<file path="src/rtl/multicycle_alu.sv">
// Execute-stage ALU: operand muxes, single-cycle ops, iterative MULU/DIVU into HI/LO.
// Define MULTICYCLE_ALU_DIV_EN to build the restoring divider for DIVU.
module multicycle_alu #(
  parameter int WIDTH  = 32,
  parameter int IMM_W  = 16,
  parameter int JUMP_W = 26,
  parameter int PC_INC = 1
) (
  input  logic              clk,
  input  logic              reset,
  input  logic [WIDTH-1:0]  pc_out,
  input  logic [JUMP_W-1:0] jump_address,
  input  logic [IMM_W-1:0]  immediate,
  input  logic [WIDTH-1:0]  read_data1,
  input  logic [WIDTH-1:0]  read_data2,
  input  logic              alusrcA,
  input  logic [1:0]        alusrcB,
  input  logic [3:0]        alu_control,
  input  logic              start,
  output logic [WIDTH-1:0]  alu_result,
  output logic [WIDTH-1:0]  alu_out,
  output logic              zero_flag,
  output logic [WIDTH-1:0]  sign_extend,
  output logic              busy,
  output logic              done,
  output logic [WIDTH-1:0]  hi,
  output logic [WIDTH-1:0]  lo
);

  localparam int CW = $clog2(WIDTH);

  localparam logic [3:0] OP_AND  = 4'b0000;
  localparam logic [3:0] OP_OR   = 4'b0001;
  localparam logic [3:0] OP_ADD  = 4'b0010;
  localparam logic [3:0] OP_SUB  = 4'b0110;
  localparam logic [3:0] OP_SLT  = 4'b0111;
  localparam logic [3:0] OP_NOR  = 4'b1100;
  localparam logic [3:0] OP_MULU = 4'b1000;
  localparam logic [3:0] OP_DIVU = 4'b1001;

  localparam logic [1:0] IDLE = 2'd0;
  localparam logic [1:0] RUN  = 2'd1;
  localparam logic [1:0] DONE = 2'd2;

  logic [WIDTH-1:0] src_a;
  logic [WIDTH-1:0] src_b;
  logic [WIDTH-1:0] jump_target;
  logic             unused_pc_low;

  assign sign_extend = {{(WIDTH-IMM_W){immediate[IMM_W-1]}}, immediate};
  assign jump_target = {pc_out[WIDTH-1:JUMP_W+2], jump_address, 2'b00};
  assign unused_pc_low = ^pc_out[JUMP_W+1:0];
  assign src_a = alusrcA ? read_data1 : pc_out;

  always_comb begin
    src_b = read_data2;
    unique case (alusrcB)
      2'b00: src_b = read_data2;
      2'b01: src_b = WIDTH'(PC_INC);
      2'b10: src_b = sign_extend;
      2'b11: src_b = jump_target;
    endcase
  end

  always_comb begin
    alu_result = '0;
    case (alu_control)
      OP_AND: alu_result = src_a & src_b;
      OP_OR:  alu_result = src_a | src_b;
      OP_ADD: alu_result = src_a + src_b;
      OP_SUB: alu_result = src_a - src_b;
      OP_SLT: alu_result = {{(WIDTH-1){1'b0}},
                            $signed(src_a) < $signed(src_b)};
      OP_NOR: alu_result = ~(src_a | src_b);
      default: alu_result = '0;
    endcase
  end

  assign zero_flag = (alu_result == '0);

  logic [1:0]       state;
  logic [CW-1:0]    cnt;
  logic [WIDTH-1:0] opb;
  logic [WIDTH-1:0] acc_hi;
  logic [WIDTH-1:0] acc_lo;
  logic [WIDTH-1:0] nx_hi;
  logic [WIDTH-1:0] nx_lo;
  logic             launch_op;
  logic [WIDTH:0]   mul_sum;

  assign busy = (state == RUN);
  assign done = (state == DONE);

  // acc_lo holds the multiplier (MULU) or the dividend/quotient (DIVU)
  assign mul_sum = {1'b0, acc_hi} + (acc_lo[0] ? {1'b0, opb} : '0);

`ifdef MULTICYCLE_ALU_DIV_EN
  logic           is_div;
  logic [WIDTH:0] shl;

  assign launch_op = (alu_control == OP_MULU) ||
                     (alu_control == OP_DIVU);
  assign shl = {acc_hi, acc_lo[WIDTH-1]};

  always_comb begin
    nx_hi = mul_sum[WIDTH:1];
    nx_lo = {mul_sum[0], acc_lo[WIDTH-1:1]};
    if (is_div) begin
      if (shl >= {1'b0, opb}) begin
        nx_hi = WIDTH'(shl - {1'b0, opb});
        nx_lo = {acc_lo[WIDTH-2:0], 1'b1};
      end else begin
        nx_hi = shl[WIDTH-1:0];
        nx_lo = {acc_lo[WIDTH-2:0], 1'b0};
      end
    end
  end
`else
  assign launch_op = (alu_control == OP_MULU);

  always_comb begin
    nx_hi = mul_sum[WIDTH:1];
    nx_lo = {mul_sum[0], acc_lo[WIDTH-1:1]};
  end
`endif

  always_ff @(posedge clk or posedge reset) begin
    if (reset) begin
      alu_out <= '0;
      hi      <= '0;
      lo      <= '0;
      state   <= IDLE;
      cnt     <= '0;
      opb     <= '0;
      acc_hi  <= '0;
      acc_lo  <= '0;
`ifdef MULTICYCLE_ALU_DIV_EN
      is_div  <= 1'b0;
`endif
    end else begin
      alu_out <= alu_result;
      case (state)
        IDLE: begin
          if (start && launch_op) begin
            state  <= RUN;
            cnt    <= CW'(WIDTH-1);
            acc_hi <= '0;
            acc_lo <= src_a;
            opb    <= src_b;
`ifdef MULTICYCLE_ALU_DIV_EN
            is_div <= (alu_control == OP_DIVU);
`endif
          end
        end
        RUN: begin
          acc_hi <= nx_hi;
          acc_lo <= nx_lo;
          cnt    <= cnt - 1'b1;
          if (cnt == '0) begin
            state <= DONE;
            hi    <= nx_hi;
            lo    <= nx_lo;
          end
        end
        DONE:    state <= IDLE;
        default: state <= IDLE;
      endcase
    end
  end

endmodule

</file>
<file path="config.mk">
export PLATFORM = ihp-sg13g2
export DESIGN_NAME = multicycle_alu
export DESIGN_NICKNAME = d
export VERILOG_FILES = /design/src/rtl/multicycle_alu.sv
export SDC_FILE = /design/constraint.sdc
export NUM_CORES = 1
export LEC_CHECK = 0
export ABC_AREA = 1
export BUFFER_PORTS_ARGS = -buffer_cell sg13g2_buf_4
export CORE_UTILIZATION = 40
export CTS_BUF_LIST = sg13g2_buf_8
export CTS_CLUSTER_SIZE = 5
export DETAILED_ROUTE_END_ITERATION = 12
export PLACE_DENSITY = 0.66
export SYNTH_ARGS = -nofsm -noshare
export SYNTH_HDL_FRONTEND = slang
export SYNTH_SLANG_ARGS = --single-unit
</file>
<file path="constraint.sdc">
create_clock -name clk -period 9.6 [get_ports clk]
set_input_delay 1.92 -clock clk [delete_from_list [all_inputs] [get_ports clk]]
set_output_delay 1.92 -clock clk [all_outputs]
set_load 0.01 [all_outputs]
</file>
# Word-level counts from Yosys, hierarchy flattened
# Cells that the tools add are included.
# word_totals
ff_bits	199
input_bits	148
output_inout_bits	163
wordCells	53
# classes
n_addsub	4
magnitude_cmp	1
eq_ne	13
muxes	13
n_bitwise	3
reduce_logical	11
# op_table
operator	count
case mux 32 bit (6 select lines)	1
2-to-1 mux 32 bit	4
case mux 32 bit (2 select lines)	2
case mux 32 bit (4 select lines)	1
adder 32 x 32 -> 33 bit	1
adder 32 bit	1
AND 32 bit	1
zero test 32 bit	1
< comparator 32 bit	1
inverter 32 bit	1
OR 32 bit	1
subtractor 32 bit	1
case mux 5 bit (2 select lines)	1
equality test 4 x 3 -> 1 bit (second input constant)	2
equality test 4 bit (second input constant)	2
AND reduction 2 bit	4
equality test 2 bit (second input constant)	3
zero test 5 bit	1
2-to-1 mux 5 bit	1
subtractor 5 x 1 -> 5 bit (second input constant)	1
equality test 2 x 1 -> 1 bit (second input constant)	2
equality test 4 x 1 -> 1 bit (second input constant)	1
equality test 4 x 2 -> 1 bit (second input constant)	1
zero test 2 bit	2
7 further kinds	8

# Longest topological paths before layout
# Gate-level depths: netlist (run 1).
# depth
ltp_word	6
depth_mapped	51

# Worst setup path after synthesis (run 1)
# Ideal clock, no wire load.
# synth_path
path_kind	input port to output port
startpoint	input port alusrcB[0]
endpoint	output port zero_flag
t_arrival_ps	4653
required_time_ps	7680
setup_slack_ps	3027
path_stages	35
path_buffers	4
cell_sequence	buf_4 nor2_2 buf_8 buf_8 a221oi_1 buf_2 nor2_1 nor2_1 inv_1 o21ai_1 nand3_1 nand2_1 nand2_2 o21ai_1 nand3_1 a21oi_2 a21oi_1 o21ai_1 nand3_1 nand2b_1 nor2_1 nand2_1 nor2_1 nand2_1 nor3_1 nand3_1 nor2_1 nand2_1 nor2_1 nand3_1 nor2_1 nand2_1 nor2_1 nand3_1 nor2_1
# synth_via
elab_chain_len	6
elab_cells_between_ends	13
classes_between	2 x add/sub; 1 x order compare; 3 x eq/ne; 2 x mux; 3 x bitwise; 2 x reduce/logical
# synth_lines
element	line_no	rtl
from (decl)	17	input logic [1:0] alusrcB,
equality test 2 bit, or another cell as far along	57	unique case (alusrcB)
case mux 32 bit (4 select lines) *	57	
parallel branches: the longest is 2 deep, another holds subtractor 32 bit	n/a	
case mux 32 bit (6 select lines) *	67	case (alu_control)
named net alu_result[12]	20	output logic [WIDTH-1:0] alu_result,
zero test 32 bit *	79	assign zero_flag = (alu_result == '0);
to (decl)	22	output logic zero_flag,
# Mark *: on every way through the listed nets, which the timed path passes.

# Final worst setup path (run 1)
# layout_path
startpoint	input port alusrcB[1]
endpoint	output port zero_flag
# layout_via
elab_chain_len	6
elab_cells_between_ends	13
classes_between	2 x add/sub; 1 x order compare; 3 x eq/ne; 2 x mux; 3 x bitwise; 2 x reduce/logical
# layout_lines
element	line_no
equality test 2 bit, or another cell as far along	57
case mux 32 bit (4 select lines) *	57
parallel branches: the longest is 2 deep, another holds subtractor 32 bit	n/a
case mux 32 bit (6 select lines) *	67
zero test 32 bit *	79
# Every way passes the cells marked *.

==> impl_metrics.toml, run 1 <==
[outcome]
outcome = "finished, violations left"
failed_checks = "max-fanout violations"

[clocking]
root_buffer = "buf_8"
h-tree-depth = 5
numCtsBuffers = 49
cts_tree = "built"
clockBufferDepth = 3
insertion_delay_ns = 0.32
cts.sinks = 199
cts-resized-gates = 0
clkTransAtPathRegs_ns = 0.03
postCtsSetupBuffers = 0
cts_hold_buffers = 0

[routing]
routed.top_layer = "Metal5"
dr_wl_metal3_mm = 28.9
dr.pass1.iters = 5
vias_per_cell = 5.76
drt_iter0_markers = 841
vias = 13549
postRouteWirelength_mm = 62.4
wl_per_cell_microns = 26.6
drc = 0
antenna_left = 0
detailroute.wirelength.metal4_mm = 2.60
wirelength_metal2_mm = 30.9

[floorplan]
boundaryPins = 311
placementRows = 66
die_w_microns = 286
fp.dieArea_sq_um = 81800
die_y_microns = 286
tap_cells = 0
initial_core_util_pct = 40.3
core_sq_um = 62500

[timing]
hold_viol = 0
max_freq_mhz = 132
fin_crit_ns = 7.55
clock_skew_ns = 0.00999
maxSlewHeadroom_pct = 75.0
drv_slew = 0
finalCritPeriodShare_pct = 78.6
setup_tns_ns = 0
worst_pin_slew_ns = 0.628
rsz0062_at_grt = "no"
setup_ws_ns = 2.05
setup_violations = 0
drv_fanout = 1

[power]
p_leak_nw = 2190
irDropWorstVdd_uv = 2270
powerDensity_nw_per_um2 = 90.0

[layout]
fin_nets = 2494
antenna_cells = 0
layout-drive-gt1-share_pct = 19.7
area_growth_pct = 20.3
fillers = 3785

[critical_path]
crit_path_top_delay_cell = "a221oi_1"
crit_buf_inv = 5
cpMostUsedCell = "nor2_1"
crit_fanout = 8
crit_arrival_ns = 5.63
required_ns = 7.68
cpPeakStageDelay_ns = 0.47
cp_top_family = "simple AND/OR/NAND/NOR gates"
startpoint_type = "input port"
cp_num_cells = 31
cp-end-kind = "primary output"
path_class = "in -> out"
r2r_cells = 40

[synth]
yosysSeqAreaShare_pct = 38.7
synth_area_sq_um = 25200
avgSynthCellArea_sq_um = 12.5
syn-num-nets = 2161
synthCells = 2013
yosysWarnings = 1
synth_cell_type_count = 33
synth-seq-cells = 199

[global_routing]
grt_pass1_wl_mm = 94.4
grt_max_degree = 17
antenna_found_initial = 0
grtUsageTotal_pct = 9.90
grt_pass1_vias = 13778
grt-ovfl-total = 0

[min_path]
min_delay_path_depth = 2
hold_class = "reg -> reg"

[placement]
place_ws_ns = 2.09
dp_hpwl_mm = 51.9
gp_congestion = 0.553
numPortBuffers = 310

[job]
drv_cap = 0
-- state kept, by name, summed over array words and instances (netlist names) --
register	cells
cnt	5
lo	32
acc_lo	32
hi	32
alu_out	32
opb	32
state	2
acc_hi	32
-- per-stage QoR --
step | power, mW | instances | cell area, sq um | hold slack [ns] | util [%]
6_report | 2.73 | 2351 | 30300 | 0.289 | 48.5
5_1_grt | 2.88 | 2351 | 30300 | 0.298 | 48.5
4_1_cts | 2.74 | 2351 | 30300 | 0.290 | 48.5
3_5_place_dp | 2.11 | 2295 | 29100 | 0.281 | 46.6
3_3_place_gp | 2.09 | 2295 | 29100 | 0.279 | 46.6
2_1_floorplan | 1.92 | 2013 | 25200 | 0.267 | -
-- path summary, 6_finish.rpt --
| kind | from | endpoint | slack [ns] |
|---|---|---|---|
| hold reg to reg | opb[14] | opb[14] | 0.29 |
| hold / removal | opb[14] | opb[14] | 0.29 |
| max in group asynchronous | reset | opb[25] | 6.10 |
| min in group asynchronous | reset | alu_out[4] | 1.94 |
| setup / recovery | alusrcB[1] | zero_flag | 2.05 |
| setup reg to reg | acc_lo[0] | hi[30] | 6.05 |
-- area by class of cell --
type	instances	area, sq um	share of cell area (%)
clock buffers	49	1160	3.81
clock inverters	7	38.1	0.126
flip-flops and latches	199	9750	32.1
multi-input cells	1397	12500	41.3
inverters	257	1420	4.68
repair buffers	442	5460	18.0
-- synth_stat cells, drive strengths merged --
master	number	area, sq um
nor2b	32	301
a22oi	25	271
nand2b	100	918
nand4	10	109
inv	257	1420
o21ai	198	1800
a21oi	133	1240
nand2	408	3250
nand3b	5	63.5
dfrbpq	199	9750
nor2	257	1890
mux2	24	435
nor4	3	32.7
xnor2	27	392
and2	9	81.6
buf	160	1520
a21o	5	63.5
a221oi	21	305
nand3	91	826
xor2	4	58.1
nor3	24	218
and3	21	267
-- routing by layer --
layer	vias up	GRT usage, %
Metal5	-	0
Metal4	4	0.284
Metal3	348	16.6
Metal2	6011	23.3
Metal1	7186	-
-- report_power, final --
part,internal (mW),switching [mW]
clock network,0.377,0.251
logic,0.272,0.446
registers,1.33,0.0569
total,1.98,0.754
-- cell families (layout without fill, tap and decap cells) --
| family | Yosys count | in the layout | share of synthesized area, % |
|---|---|---|---|
| AO/OA/AOI/OAI | 382 | 382 | 14.6 |
| XOR/XNOR | 31 | 31 | 1.78 |
| buffers and inverters | 417 | 755 | 11.7 |
| flip-flops | 199 | 199 | 38.7 |
| multiplexers | 24 | 24 | 1.73 |
| AND/OR/NAND/NOR | 960 | 960 | 31.6 |
-- worst min-delay path: cells and delay by family (launching register included) --
| kind | cells | cell delay, ns |
|---|---|---|
| flip-flops | 1 | 0.18 |
| AND/OR/NAND/NOR | 1 | 0.04 |
| AO/OA/AOI/OAI | 1 | 0.04 |
-- placed cells by master (no fill, tap or decap), types with 27 or more instances in the layout --
cell type,count
a21oi_1,127
buf_1,132
buf_4,310
buf_8,49
dfrbpq_1,199
inv_1,258
nand2_1,329
nand2_2,79
nand2b_1,98
nand3_1,91
nor2_1,249
nor2b_1,29
o21ai_1,198
xnor2_1,27
(Power assumes the default switching activity.)
==> run 2: changes to the inputs <==
==> constraint.sdc (replaced) <==
create_clock -name clk -period 7.7 [get_ports clk]
set_input_delay 1.54 -clock clk [delete_from_list [all_inputs] [get_ports clk]]
set_output_delay 1.54 -clock clk [all_outputs]
set_load 0.01 [all_outputs]
==> run 2 against run 1 <==
  * Register-to-register slack got worse by 1.9 ns
  * Critical endpoint unchanged
  * Clock skew decreased by 0.0023 ns
  * Largest power group unchanged
  * Via count increased by 0.93%
  * Design area about the same
  * The flow still finishes with violations (max-fanout violations)
==> impl_metrics.toml, run 2 (same netlist as run 1, synthesis figures left out) <==
[layout]
regArea_sq_um = 9750
layout_common_cells = "nand2_1 (329), buf_4 (310), inv_1 (258)"
antenna_cells = 0
area_growth_pct = 20.4
layout-drive-gt1-share_pct = 19.7
layout_commonest_cell = "nand2_1"
fin_nets = 2496
fillers = 3790
multi_input_area_sq_um = 12500

[timing]
whs_ns = 0.292
rsz0062_at_grt = "no"
fin_crit_ns = 6.64
max_freq_mhz = 151
clock_skew_ns = 0.00770
setup_violations = 0
worst_pin_slew_ns = 0.648
setup_tns_ns = 0
drv_fanout = 1
hold_viol = 0
finalCritPeriodShare_pct = 86.3
maxSlewHeadroom_pct = 74.2
drv_slew = 0

[min_path]
min_delay_path_depth = 2
hold_class = "reg -> reg"
holdPathEnd = "opb[25]"
min_from = "opb[25]"

[clocking]
insertion_delay_ns = 0.31
clkTransAtPathRegs_ns = 0.03
clockBufferDepth = 3
root_buffer = "buf_8"
numCtsBuffers = 49
cts_tree = "built"
cts_hold_buffers = 0
h-tree-depth = 5
cts-resized-gates = 0
cts.sinks = 199
postCtsSetupBuffers = 0

[critical_path]
crit_fanout = 7
required_ns = 6.16
cpMostUsedCell = "nor2_1"
cp-end-kind = "primary output"
cp_top_family = "simple AND/OR/NAND/NOR gates"
r2r_cells = 40
crit_arrival_ns = 5.10
crit_path_top_delay_cell = "buf_1"
regToRegStartpoint = "acc_lo[0]"
crit_buf_inv = 4
ff2ff_setup_slack_ns = 4.19
r2r-end = "hi[30]"
cpPeakStageDelay_ns = 0.23
startpoint_type = "input port"
path_class = "in -> out"

[floorplan]
core_sq_um = 62500
tap_cells = 0
placementRows = 66
die_w_microns = 286
boundaryPins = 311
die_y_microns = 286
fp.dieArea_sq_um = 81800
initial_core_util_pct = 40.3

[global_routing]
antenna_found_initial = 0
grt_pass1_vias = 13698
grtUsageTotal_pct = 9.94
grt_max_degree = 17
grt_pass1_wl_mm = 94.9
grt-ovfl-total = 0

[power]
p_leak_nw = 2190
powerDensity_nw_per_um2 = 112
irDropWorstVdd_uv = 3860

[routing]
wl_per_cell_microns = 26.6
drt_iter0_markers = 775
postRouteWirelength_mm = 62.5
antenna_left = 0
dr_wl_metal3_mm = 28.7
detailroute.wirelength.metal4_mm = 2.19
vias_per_cell = 5.81
wirelength_metal2_mm = 31.6
vias = 13675
drc = 0
dr.pass1.iters = 5

[placement]
numPortBuffers = 310
gp_congestion = 0.550
dp_hpwl_mm = 52.0

[outcome]
outcome = "finished, violations left"
failed_checks = "max-fanout violations"

[job]
drv_cap = 0
run 2: changes by cell type in the layout (fill, tap and decap cells not counted), sizes merged:
| cell | before | now |
|---|---|---|
| buf | 491 | 493 |
run 2: worst max path at each step:
stage | from | end | depth (start not counted)
CTS | alusrcB[1] | zero_flag | 41
floorplan | alusrcB[0] | zero_flag | 35
global placement | alusrcB[1] | zero_flag | 40
global route | alusrcB[1] | zero_flag | 34
finish | alusrcB[1] | zero_flag | 39
detailed placement | alusrcB[1] | zero_flag | 41
run 2: layer usage:
metal	part of all wire, %	track usage, %	vias to the layer above
Metal1	-	-	7177
Metal2	51	23.7	6171
Metal5	0.029	0	-
Metal4	3.5	0.200	4
Metal3	46	16.5	323
run 2: report_power, final:
| part | switching, mW | internal [mW] | total (mW) |
|---|---|---|---|
| Clock | 0.311 | 0.470 | 0.782 |
| Combinational | 0.557 | 0.339 | 0.897 |
| Sequential | 0.0722 | 1.66 | 1.73 |
| Total | 0.940 | 2.46 | 3.41 |
run 2: cell type report:
type / instances / share of cell area, %
multi-input cells: 1397 / 41.2
flip-flops and latches: 199 / 32.1
repair buffers: 444 / 18.0
inverters: 257 / 4.68
clock buffers: 49 / 3.81
clock inverters: 7 / 0.126
run 2: metrics by stage:
stage / power (mW) / util [%] / cell area, sq um / setup slack (ns) / cells
after detailed placement: 2.63 / 46.7 / 29200 / 1.03 / 2297
after floorplan: 2.40 / - / 25200 / 1.89 / 2013
final: 3.41 / 48.6 / 30400 / 1.06 / 2353
after global placement: 2.61 / 46.7 / 29200 / 1.12 / 2297
after global routing: 3.59 / 48.6 / 30400 / 0.501 / 2353
after CTS: 3.42 / 48.6 / 30400 / 1.00 / 2353
run 2: worst reg2reg max path: cells and delay by family (launching register included):
family | cells | stage delay [ns]
AND/OR/NAND/NOR | 33 | 2.42
AO/OA/AOI/OAI | 4 | 0.40
XOR/XNOR | 1 | 0.14
flip-flops | 1 | 0.23
buffers and inverters | 2 | 0.21
==> run 3: changes to the inputs <==
--- a/config.mk
+++ b/config.mk
@@ -6,12 +6,13 @@
 export NUM_CORES = 1
 export LEC_CHECK = 0
 export ABC_AREA = 1
-export BUFFER_PORTS_ARGS = -buffer_cell sg13g2_buf_4
 export CORE_UTILIZATION = 40
 export CTS_BUF_LIST = sg13g2_buf_8
 export CTS_CLUSTER_SIZE = 5
 export DETAILED_ROUTE_END_ITERATION = 12
-export PLACE_DENSITY = 0.66
+export DONT_BUFFER_PORTS = 1
+export PLACE_DENSITY = 0.6
+export SKIP_LAST_GASP = 1
 export SYNTH_ARGS = -nofsm -noshare
 export SYNTH_HDL_FRONTEND = slang
 export SYNTH_SLANG_ARGS = --single-unit
==> run 3 against run 2 <==
  * The run still ends with max-fanout violations unresolved
  * Sequential cell count is the same
  * Worst setup slack gained 0.0056 ns
  * Critical path type unchanged
  * Design area shrank 15%
  * Sequential power is essentially flat
  * Sequential share of layout area grew 5.7 points
  * Combinational power shrank 14%
  * Highest routed layer unchanged
  * Register-to-register slack gained 0.04 ns
  * First-iteration DRC count shrank 11%
  * Cell count shrank 14%
  * Non-clock buffer count shrank 320
  * Critical path depth grew 3
  * Clock-buffer cell count is the same
==> impl_metrics.toml, run 3 (same netlist as run 1, synthesis figures left out) <==
[layout]
layout-drive-gt1-share_pct = 7.53
layout_common_cells = "nand2_1 (329), inv_1 (258), nor2_1 (249)"
multi_input_area_sq_um = 12500
fin_nets = 2176
fillers = 4006
layout_commonest_cell = "nand2_1"
regArea_sq_um = 9750
area_growth_pct = 2.29

[timing]
drv_fanout = 1
fin_crit_ns = 6.64
max_freq_mhz = 151
setup_violations = 0
maxSlewHeadroom_pct = 75.8
rsz0062_at_grt = "no"
setup_tns_ns = 0
worst_pin_slew_ns = 0.606
drv_slew = 0
clock_skew_ns = 0.00869
hold_viol = 0
finalCritPeriodShare_pct = 86.2

[power]
p_leak_nw = 2400
seqPwrFrac_pct = 52.7
swShare_pct = 27.7
total_power_mw = 3.30
comb_power_share_pct = 23.5
intPower_mw = 2.38
powerDensity_nw_per_um2 = 128
power.share.clock_pct = 23.7
irDropWorstVdd_uv = 5940
power.switching_mw = 0.914

[critical_path]
cpPeakStageDelay_ns = 0.32
r2r_cells = 38
crit_arrival_ns = 5.10
cp-end-kind = "primary output"
crit_path_top_delay_cell = "nand4_1"
startpoint_type = "input port"
path_class = "in -> out"
cpMostUsedCell = "nand2_2"
required_ns = 6.16
crit_fanout = 8

[clocking]
postCtsSetupBuffers = 0
cts.sinks = 199
clkTransAtPathRegs_ns = 0.03
insertion_delay_ns = 0.32
cts_tree = "built"
cts_hold_buffers = 0
root_buffer = "buf_8"
h-tree-depth = 5
cts-resized-gates = 0
numCtsBuffers = 49
clockBufferDepth = 3

[routing]
wl_per_cell_microns = 29.2
antenna_left = 0
wirelength_metal2_mm = 28.5
dr_wl_metal3_mm = 29.1
postRouteWirelength_mm = 59.4
detailroute.wirelength.metal4_mm = 1.80
dr.pass1.iters = 5
vias = 12581
drt_iter0_markers = 691
drc = 0
vias_per_cell = 6.19

[job]
drv_cap = 0

[global_routing]
grt-ovfl-total = 0
grtUsageTotal_pct = 9.43
antenna_found_initial = 1
grt_pass1_wl_mm = 88.3
grt_max_degree = 65
grt_pass1_vias = 12438

[outcome]
failed_checks = "max-fanout violations"
outcome = "finished, violations left"

[floorplan]
fp.dieArea_sq_um = 81800
placementRows = 66
core_sq_um = 62500
boundaryPins = 311
die_y_microns = 286
initial_core_util_pct = 40.3
tap_cells = 0
die_w_microns = 286

[min_path]
min_delay_path_depth = 2
hold_class = "reg -> reg"

[placement]
numPortBuffers = 0
dp_hpwl_mm = 49.0
gp_congestion = 0.540
run 3: cell types whose count changed in the layout (fill, tap and decap cells not counted):
cell,delta
buf_4,-310
buf_1,-10
antennanp,+1
run 3: cell type report:
| type | count | area share [%] |
|---|---|---|
| Antenna cell | 1 | 0.0211 |
| Inverter | 257 | 5.51 |
| Clock buffer | 49 | 4.48 |
| Clock inverter | 7 | 0.148 |
| Multi-Input combinational cell | 1397 | 48.5 |
| Sequential cell | 199 | 37.8 |
| Timing Repair Buffer | 124 | 3.49 |
run 3: power by group through the flow:
stage | sequential [mW] | combinational (mW) | clock, mW
2_1_floorplan | 1.74 | 0.659 | 0
3_5_place_dp | 1.75 | 0.771 | 0
4_1_cts | 1.74 | 0.775 | 0.791
5_1_grt | 1.76 | 0.888 | 0.834
3_3_place_gp | 1.75 | 0.758 | 0
6_report | 1.74 | 0.775 | 0.782
run 3: through the flow:
stage | util, % | setup WS [ns] | cell area (sq um) | hold slack, ns | instances
3_3_place_gp | 39.3 | 1.13 | 24600 | 0.278 | 1977
2_1_floorplan | - | 1.89 | 25200 | 0.267 | 2013
6_report | 41.3 | 1.06 | 25800 | 0.291 | 2034
5_1_grt | 41.2 | 0.598 | 25800 | 0.300 | 2033
3_5_place_dp | 39.3 | 1.04 | 24600 | 0.283 | 1977
4_1_cts | 41.2 | 1.03 | 25800 | 0.292 | 2033
run 3: layer usage:
layer | global-route usage (%) | part of all wire (%)
Metal4 | 0.126 | 3.0
Metal3 | 16.7 | 49
Metal2 | 21.2 | 48
Metal5 | 0 | 0.040
run 3: critical path, delay by kind of cell:
kind                   cells  cell delay, ns
buffers and inverters      1            0.22
AO/OA/AOI/OAI              3            0.28
AND/OR/NAND/NOR           38            3.04
run 3: final timing paths:
check	slack, ns	endpoint	start
max reg2reg	4.23	acc_hi[30]	acc_lo[0]
min	0.29	opb[25]	opb[25]
min reg2reg	0.29	opb[25]	opb[25]
min in group asynchronous	1.59	alu_out[1]	reset
max	1.06	zero_flag	alusrcB[1]
max in group asynchronous	5.08	acc_lo[24]	reset
